--- src/rtl/agu_ntt_pkg.sv ---
// Shared types and index helpers for the parametrised NTT address generation unit.
package agu_ntt_pkg;

    typedef enum logic [1:0] {
        IDLE,
        RUN,
        DRAIN
    } state_t;

    localparam logic MODE_FWD = 1'b0;
    localparam logic MODE_INV = 1'b1;

    // Widest coefficient index supported (LOG_N up to 12).
    localparam int unsigned IDX_MAX_W = 12;

    function automatic logic [IDX_MAX_W-1:0] insert_zero_bit(
        input logic [IDX_MAX_W-1:0] j,
        input int unsigned          p
    );
        logic [IDX_MAX_W-1:0] low_mask;
        low_mask = (IDX_MAX_W'(1) << p) - IDX_MAX_W'(1);
        return ((j & ~low_mask) << 1) | (j & low_mask);
    endfunction

    function automatic logic xor_reduce_bank(input logic [IDX_MAX_W-1:0] idx);
        return ^idx;
    endfunction

endpackage

--- src/rtl/agu_order_xlate.sv ---
// Output stage: translates (stage, j, mode) into bank/address/twiddle and holds it
// under valid/ready backpressure.
module agu_order_xlate
    import agu_ntt_pkg::*;
#(
    parameter int unsigned LOG_N = 8,
    parameter int unsigned MA_W  = LOG_N - 1,
    parameter int unsigned ST_W  = $clog2(LOG_N)
) (
    input  logic             clk,
    input  logic             rst_n,
    input  logic             flush,
    input  logic             mode,
    input  logic             in_valid,
    output logic             in_ready,
    input  logic [ST_W-1:0]  in_stage,
    input  logic [MA_W-1:0]  in_j,
    input  logic             in_last,
    input  logic             out_ready,
    output logic             out_valid,
    output logic [MA_W-1:0]  ma0,
    output logic [MA_W-1:0]  ma1,
    output logic             bn0,
    output logic             bn1,
    output logic [LOG_N-1:0] tw_idx,
    output logic [ST_W-1:0]  stage,
    output logic             last
);

    int unsigned          p;
    logic [IDX_MAX_W-1:0] idx0;
    logic [IDX_MAX_W-1:0] idx1;
    logic [LOG_N-1:0]     tw_next;

    always_comb begin
        p       = (mode == MODE_INV) ? 32'(in_stage) : LOG_N - 1 - 32'(in_stage);
        idx0    = insert_zero_bit(IDX_MAX_W'(in_j), p);
        idx1    = idx0 | (IDX_MAX_W'(1) << p);
        tw_next = (LOG_N'(1) << (LOG_N - 1 - p)) + (LOG_N'(in_j) >> p);
    end

    assign in_ready = !out_valid || out_ready;

    always_ff @(posedge clk or negedge rst_n) begin
        if (!rst_n) begin
            out_valid <= 1'b0;
            ma0       <= '0;
            ma1       <= '0;
            bn0       <= 1'b0;
            bn1       <= 1'b0;
            tw_idx    <= '0;
            stage     <= '0;
            last      <= 1'b0;
        end else if (flush) begin
            out_valid <= 1'b0;
        end else if (in_ready) begin
            out_valid <= in_valid;
            if (in_valid) begin
                ma0    <= idx0[LOG_N-1:1];
                ma1    <= idx1[LOG_N-1:1];
                bn0    <= xor_reduce_bank(idx0);
                bn1    <= xor_reduce_bank(idx1);
                tw_idx <= tw_next;
                stage  <= in_stage;
                last   <= in_last;
            end
        end
    end

endmodule

--- src/rtl/agu_ntt_param.sv ---
// Radix-2 in-place NTT/INTT address generator: run FSM, (stage, j) counters and
// pipeline stage A feeding the translation stage.
module agu_ntt_param
    import agu_ntt_pkg::*;
#(
    parameter int unsigned LOG_N     = 8,
    parameter int unsigned NUM_STAGE = LOG_N,
    parameter int unsigned MA_W      = LOG_N - 1,
    parameter int unsigned ST_W      = $clog2(LOG_N)
) (
    input  logic             clk,
    input  logic             rst_n,
    input  logic             start,
    input  logic             mode,
    input  logic             abort,
    input  logic             out_ready,
    output logic             out_valid,
    output logic [MA_W-1:0]  ma0,
    output logic [MA_W-1:0]  ma1,
    output logic             bn0,
    output logic             bn1,
    output logic [LOG_N-1:0] tw_idx,
    output logic [ST_W-1:0]  stage,
    output logic             last,
    output logic             done,
    output logic             busy
);

    state_t          state;
    logic            mode_q;
    logic [MA_W-1:0] j_cnt;
    logic [ST_W-1:0] s_cnt;
    logic            a_valid;
    logic [ST_W-1:0] a_stage;
    logic [MA_W-1:0] a_j;
    logic            a_last;
    logic            x_ready;
    logic            a_ready;
    logic            final_pair;

    assign a_ready    = !a_valid || x_ready;
    assign final_pair = (j_cnt == '1) && (s_cnt == ST_W'(NUM_STAGE - 1));

    always_ff @(posedge clk or negedge rst_n) begin
        if (!rst_n) begin
            state   <= IDLE;
            mode_q  <= MODE_FWD;
            j_cnt   <= '0;
            s_cnt   <= '0;
            a_valid <= 1'b0;
            a_stage <= '0;
            a_j     <= '0;
            a_last  <= 1'b0;
            done    <= 1'b0;
            busy    <= 1'b0;
        end else begin
            done <= 1'b0;
            if (abort && state != IDLE) begin
                state   <= IDLE;
                a_valid <= 1'b0;
                busy    <= 1'b0;
            end else begin
                case (state)
                    IDLE: begin
                        if (start && !abort) begin
                            mode_q <= mode;
                            j_cnt  <= '0;
                            s_cnt  <= '0;
                            busy   <= 1'b1;
                            state  <= RUN;
                        end
                    end
                    RUN: begin
                        // j wraps and s steps on the same load, so stages run back to back.
                        if (a_ready) begin
                            a_valid <= 1'b1;
                            a_stage <= s_cnt;
                            a_j     <= j_cnt;
                            a_last  <= final_pair;
                            j_cnt   <= j_cnt + MA_W'(1);
                            if (j_cnt == '1) begin
                                s_cnt <= s_cnt + ST_W'(1);
                            end
                            if (final_pair) begin
                                state <= DRAIN;
                            end
                        end
                    end
                    DRAIN: begin
                        if (a_ready) begin
                            a_valid <= 1'b0;
                        end
                        if (out_valid && out_ready && last) begin
                            state <= IDLE;
                            done  <= 1'b1;
                            busy  <= 1'b0;
                        end
                    end
                    default: state <= IDLE;
                endcase
            end
        end
    end

    agu_order_xlate #(
        .LOG_N (LOG_N),
        .MA_W  (MA_W),
        .ST_W  (ST_W)
    ) u_xlate (
        .clk       (clk),
        .rst_n     (rst_n),
        .flush     (abort),
        .mode      (mode_q),
        .in_valid  (a_valid),
        .in_ready  (x_ready),
        .in_stage  (a_stage),
        .in_j      (a_j),
        .in_last   (a_last),
        .out_ready (out_ready),
        .out_valid (out_valid),
        .ma0       (ma0),
        .ma1       (ma1),
        .bn0       (bn0),
        .bn1       (bn1),
        .tw_idx    (tw_idx),
        .stage     (stage),
        .last      (last)
    );

endmodule

--- config.mk ---
export PLATFORM = asap7
export DESIGN_NAME = agu_ntt_param
export DESIGN_NICKNAME = d
export VERILOG_FILES = /design/src/rtl/agu_ntt_pkg.sv /design/src/rtl/agu_order_xlate.sv /design/src/rtl/agu_ntt_param.sv
export SDC_FILE = /design/constraint.sdc
export NUM_CORES = 1
export LEC_CHECK = 0
export BUFFER_PORTS_ARGS = -buffer_cell BUFx2_ASAP7_75t_R
export CORE_MARGIN = 3
export CORE_UTILIZATION = 55
export CORNER = WC
export DETAILED_ROUTE_END_ITERATION = 10
export PLACE_DENSITY = 0.85
export REMOVE_ABC_BUFFERS = 1
export SYNTH_ARGS = -nofsm -noshare
export SYNTH_HDL_FRONTEND = slang
export SYNTH_SLANG_ARGS = --single-unit
--- constraint.sdc ---
# times in ps, capacitances in fF
create_clock -name clk -period 1250 [get_ports clk]
set_clock_uncertainty 15 [all_clocks]
set_input_delay 250 -clock clk [delete_from_list [all_inputs] [get_ports clk]]
set_output_delay 250 -clock clk [all_outputs]
set_load 1 [all_outputs]
==> run metrics, run 1 <==
Worst-path clk slew=between 70 and 80 ps; f_max=between 1.5 and 2 GHz; core area=86.8 um2; Final WS setup=around 650 ps; cell taking the most area after synthesis=DFFASRHQNx1; final setup violation count=0; Inst Count DP=around 510; total design power=between 150 and 200 uW; Sum Neg Setup Slack=0 ps; total clock buffers created by CTS=5; top fanout value on the critical path=16; Hold Path Class=flop to flop; Post-CTS Setup Bufs=0; commonest cells in the netlist=DFFASRHQNx1, INVx1, AO21x1, NAND2x1, AOI21x1; Rows=34; Initial DRC Count=165; Final Hold Vio Count=0; Worst Hold End=u_xlate.ma0[6]$_DFFE_PN0P_; number of distinct library cells after synthesis=40; hold_sp=u_xlate.ma0[6]$_DFFE_PN0P_; Port-buffer cells=36; synth-to-layout area growth=12.7%; reg-to-reg endpoint=u_xlate.bn1$_DFFE_PN0P_; CTS H-tree depth=2; hpwl dp=roughly 740 um; Via Count=approximately 3500; Critical Path Source Type=flop; Synth Flop Type=DFFASRHQNx1; fin crit share=approximately half; grt ovf=0; ranking of synthesized cells by area=DFFASRHQNx1, AO21x1, AOI21x1, INVx1, OA21x2; Largest stage delay, worst path=around 190 ps; WP data arrival=662 ps; CTS sink cnt=56; ant diodes=0; synthesized area=roughly 50 um2; final core utilization=around two thirds; post-route insts no fill=515; crit path cell chain=INVx1 > AND2x2 > AO22x1 > OR3x1 > XNOR2x2 > XNOR2x1 > AO21x1; Hold Crit Depth=1; number of fill cells=479; Post-Route WL=between 900 and 1000 um; pwr/cell area=approximately 3200 nW/um2; Buf/Inv on CP=1; setup slack, reg-to-reg=about 650 ps; Required @ worst endpoint=1309 ps; sequential fraction of the synthesis area=around 43%; fin nets=452; area share of the leading cell type in the synthesized netlist=a little over two fifths; CTS tree=built; Root Buffer=BUFx2; leak pwr=approximately 500 nW; DP Worst Slack=around 600 ps; Die Y=about 16 um; post-cts resize count=0; Vias/cell=~6.7; largest net degree at the start of global routing=35; RSZ-0062 raised after global routing=no; maxcap violations=0; DRC violations left=0; Post-Syn Area per Cell=0.136 um2; VDD IR-drop max=approximately 0.0013 V; Rel. slew slack=31.2%; yosys warns=1; vias in the first global route=between 3000 and 4000; register bit total from synthesis=56; WP depth=7; hold buffers post-CTS=0; num ports=37; Worst Setup End Kind=flop; CP top delay family=flip-flops; Pins Over Slew Limit=0; Clock Latency Late Sink=88 ps; Routed Antenna Nets=0; Placer Congestion=approximately 0.58; top-count cell post-synth=DFFASRHQNx1; first-pass GRT wire length=1560 um; die area=approximately 240 um2; WS Path Type=flop to flop; share of cells above drive strength 1=29.5%; Critical-path top delay cell=DFFASRHQNx1; Die Width=~16 um; Crit Reg-Reg Startpoint=a_stage[0]$_DFFE_PN0P_; clk buf depth=2; min cycle time layout=603 ps; Reg2Reg Depth=7; Worst Tran Pin Value=220 ps; drt wl/cell=approximately 1.8 um; overall routing resource usage=~4.7%; Mapped Cells=roughly 370; outcome=finished, final reports clean; async set-reset flop share out of synthesis=100%; first-pass iteration count of the detailed router=4; initial core utilization=57.4%
-- worst max path at each step --
| stage | slack, ps | to | from |
|---|---|---|---|
| 2_1_floorplan | 637 | state[1]$_DFFE_PN0P_ | out_ready |
| 3_3_place_gp | 598 | s_cnt[2]$_DFFE_PN0P_ | out_ready |
| 4_1_cts | 650 | u_xlate.bn1$_DFFE_PN0P_ | a_stage[0]$_DFFE_PN0P_ |
| 5_1_grt | 631 | u_xlate.bn1$_DFFE_PN0P_ | a_stage[1]$_DFFE_PN0P_ |
| 6_report | 647 | u_xlate.bn1$_DFFE_PN0P_ | a_stage[0]$_DFFE_PN0P_ |
| 3_5_place_dp | 591 | s_cnt[2]$_DFFE_PN0P_ | out_ready |
-- layout by cell type (no fill, tap or decap), types with 2 or more instances in the layout --
| master | instances |
|---|---|
| AOI221x1 | 3 |
| DFFASRHQNx1 | 56 |
| NAND2x1 | 25 |
| AOI21x1 | 24 |
| XOR2x2 | 2 |
| AND2x2 | 22 |
| OR4x1 | 4 |
| OR3x1 | 16 |
| NOR2x1 | 14 |
| INVx1 | 52 |
| AO32x1 | 3 |
| AOI22x1 | 2 |
| XNOR2x2 | 7 |
| BUFx2 | 44 |
| AND3x1 | 9 |
| BUFx8 | 2 |
| OAI21x1 | 12 |
| TIEHIx1 | 56 |
| OA21x2 | 22 |
| AND4x1 | 2 |
| OR2x2 | 8 |
| OR5x2 | 2 |
| OA211x2 | 12 |
| AO21x1 | 32 |
-- routing by layer --
| metal | global-route usage, % | wire, um |
|---|---|---|
| M7 | 0 | 0 |
| M6 | 0 | 0 |
| M5 | 0.948 | 19 |
| M4 | 1.29 | 79 |
| M3 | 9.94 | 491 |
| M2 | 10.4 | 348 |
-- where the power goes --
group	leakage [nW]	switching, mW	total [mW]	internal [mW]
clock	12.4	0.0123	0.0201	0.00775
sequential	133	0.0136	0.0688	0.0551
combinational	350	0.0420	0.0892	0.0468
-- cells by family after synthesis --
family                    count (synthesis)  share of synthesized area [%]
AOI/OAI and AO/OA                       117                           26.1
other                                     1                         0.0879
xor gates and xnor gates                 10                           3.25
DFF                                      56                           42.7
buffers and inverters                    74                           8.06
and+or+nand+nor                         108                           19.8
-- per-stage QoR --
step	cell area [um2]	hold WS (ps)
finish	56.1	64.5
global route	56.1	67.2
CTS	56.1	64.3
detailed placement	55.3	67.0
global placement	55.3	66.8
floorplan	50.5	64.1
-- worst register-to-register path, stage by stage, from the launching register on --
cell	delay, ps
DFFASRHQNx1	188
INVx1	101
AND2x2	63
AO22x1	51
OR3x1	54
XNOR2x2	49
XNOR2x1	36
AO21x1	33
-- cell type report --
| cell class | count | area [um2] | share of cell area [%] |
|---|---|---|---|
| Clock buffer | 7 | 0.714 | 1.27 |
| Clock inverter | 1 | 0.0729 | 0.130 |
| Inverter | 53 | 2.33 | 4.16 |
| Multi-Input combinational cell | 235 | 24.5 | 43.6 |
| Sequential cell | 56 | 21.2 | 37.8 |
| Tap cell | 68 | 1.98 | 3.53 |
| Tie cell | 56 | 2.45 | 4.37 |
| Timing Repair Buffer | 39 | 2.84 | 5.07 |
-- state kept, by name (all words and copies together) (netlist names) --
name	count
u_xlate.bn0	1
a_valid	1
u_xlate.ma1	7
mode_q	1
j_cnt	7
a_stage	3
a_last	1
s_cnt	3
a_j	7
state	2
u_xlate.bn1	1
u_xlate.ma0	7
u_xlate.stage	3
u_xlate.last	1
busy	1
u_xlate.tw_idx	8
done	1
u_xlate.out_valid	1
Note: power is estimated with default switching activity, not from simulation.
==> run 2, diff against run 1 <==
Settings changed: CORE_UTILIZATION 55 to 54, PLACE_DENSITY 0.85 to 0.86.
Clock period 1250 ps to 540 ps, I/O delays scaled along.
==> run metrics, run 2 (synthesis gave the netlist of run 1 again) <==
DRC violations left=0 (unchanged); share of cells above drive strength 1=32.5% (+3.0 points); fin crit share=95.8% (+48 points); WP data arrival=563 ps (-99 ps); Buf/Inv on CP=1 (unchanged); Rel. slew slack=54.1% (+23 points); most frequent cells in the layout=BUFx2, DFFASRHQNx1, TIEHIx1, INVx1, AO21x1; commonest non-fill, non-tap cell in the layout=BUFx2; grt ovf=0 (unchanged); hpwl dp=805 um (+8.6%); max reg flops=8 (unchanged); ant diodes=0 (unchanged); Required @ worst endpoint=585 ps (-724 ps); Initial DRC Count=165 (unchanged); Placer Congestion=0.604 (+4.7%); largest net degree at the start of global routing=36 (+2.9%); outcome=finished, final reports clean; num ports=37 (unchanged); vias in the first global route=3231 (+0.65%); pwr/cell area=7200 nW/um2 (+130%); RSZ-0062 raised after global routing=no; Worst-path clk slew=79 ps (about the same); Routed Antenna Nets=0 (unchanged); WS Path Type=flop to flop; synth-to-layout area growth=15.6%; Clock Latency Late Sink=90 ps (+2 ps); CTS sink cnt=56 (unchanged); die area=243 um2 (+1.1%); clk buf depth=2 (unchanged); hold buffers post-CTS=0 (unchanged); Design Area, Final=57.5 um2 (+2.5%); number of fill cells=491 (+2.5%); Hold Path Class=input pin to async pin; Vias/cell=6.62 (-1.3%); CTS tree=built; Critical-path top delay cell=DFFASRHQNx1; crit path cell chain=BUFx2 > XOR2x2 > AO222x2 > XNOR2x2 > XNOR2x2 > XNOR2x1 > AOI21x1; Worst Setup End Kind=flop; DP Worst Slack=21.5 ps (-570 ps); Pins Over Slew Limit=0 (unchanged); initial core utilization=56.7% (-0.65 points); dpl cell area=56.9 um2 (+2.8%); core area=87.7 um2 (+1.1%); CP top delay family=XOR/XNOR gates; VDD IR-drop max=0.00297 V (+130%); Crit Reg-Reg Startpoint=mode_q$_DFFE_PN0P_; post-cts resize count=0 (unchanged); reg-to-reg endpoint=u_xlate.bn0$_DFFE_PN0P_; drt wl/cell=1.86 um (+2.2%); Post-Route WL=996 um (+6.2%); setup slack, reg-to-reg=23 ps (-624 ps); min cycle time layout=517 ps (-85.6 ps); Die Width=15.6 um (+0.57%); Rows=34 (unchanged); first-pass GRT wire length=1620 um (+3.9%); final core utilization=65.6% (+0.90 points); f_max=1.93 GHz (+17%); Final Hold Vio Count=0 (unchanged); final setup violation count=0 (unchanged); total clock buffers created by CTS=5 (unchanged); first-pass iteration count of the detailed router=4 (unchanged); top fanout value on the critical path=8 (-8); overall routing resource usage=4.93% (+0.23 points); Die Y=15.6 um (+0.57%); Critical Path Source Type=flop; Largest stage delay, worst path=124 ps (-64 ps); maxcap violations=0 (unchanged); CTS H-tree depth=2 (unchanged); Critical Path Most Common Cell=XNOR2x2; Reg2Reg Depth=7 (unchanged); start point of the critical path=mode_q$_DFFE_PN0P_; Final WS setup=22.6 ps (-624 ps); fin nets=473 (+4.6%); Worst Tran Pin Value=147 ps (-73.4 ps); leak pwr=516 nW (+4.2%); register bank with the most flops=u_xlate.tw_idx; Port-buffer cells=36 (unchanged); Via Count=3540 (+2.5%); Root Buffer=BUFx2
## run 2: changes by cell type in the layout (fill, tap and decap cells not counted), sizes merged
cell | previous run | this run
BUF | 46 | 65
INV | 54 | 55
## run 2: through the flow
stage	setup TNS (ps)	power, mW	hold slack [ps]	std cells
after floorplan	-40.1	0.320	64.1	400
after global placement	0	0.376	67.7	526
after detailed placement	0	0.380	68.2	526
after CTS	0	0.416	9.50	533
after global routing	0	0.433	7.21	535
final	0	0.414	9.25	535
## run 2: how the worst max path moves through the flow
stage | to | slack [ps] | cells after the start
floorplan | u_xlate.bn1$_DFFE_PN0P_ | -27 | 7
global placement | u_xlate.bn1$_DFFE_PN0P_ | 32 | 7
detailed placement | u_xlate.bn1$_DFFE_PN0P_ | 22 | 7
CTS | u_xlate.bn1$_DFFE_PN0P_ | 8 | 7
global route | u_xlate.bn1$_DFFE_PN0P_ | 9 | 8
finish | u_xlate.bn0$_DFFE_PN0P_ | 23 | 7
## run 2: worst reg2reg max path, delay by kind of cell, from the launching register on
kind                      cells  stage delay, ps
AOI/OAI and AO/OA             2              95
DFF                           1             124
xor gates and xnor gates      4             195
buffers and inverters         1              59
## run 2: metal layers
metal  GRT usage, %  vias up  share of wire, %  wire [um]
M1                -     1373                 -          -
M6                0        0                 0          0
M7                0        -                 0          0
M4             1.23       23               8.1         81
M5            0.632        0               1.1         11
M3             10.8      196                53        532
M2             11.0     1948                37        370
## run 2: area by class of cell
| class | instances | area, um2 | share of cell area, % |
|---|---|---|---|
| tap | 68 | 1.98 | 3.45 |
| multi-input combinational | 235 | 24.5 | 42.5 |
| clock buffer | 5 | 0.365 | 0.634 |
| sequential | 56 | 21.2 | 36.9 |
| clock inverter | 2 | 0.146 | 0.253 |
| tie | 56 | 2.45 | 4.26 |
| inverter | 53 | 2.33 | 4.05 |
| timing repair buffer | 60 | 4.55 | 7.91 |
## run 2: what timing repair did
item                                    CTS  global route
endpoints found under the setup margin    0             1
setup buffers                             0             2
endpoints found under the hold margin     0             0
## run 2: power breakdown
part	total (mW)	internal (mW)	switching [mW]
clock network	0.0383	0.00892	0.0294
logic	0.226	0.115	0.110
registers	0.150	0.128	0.0222
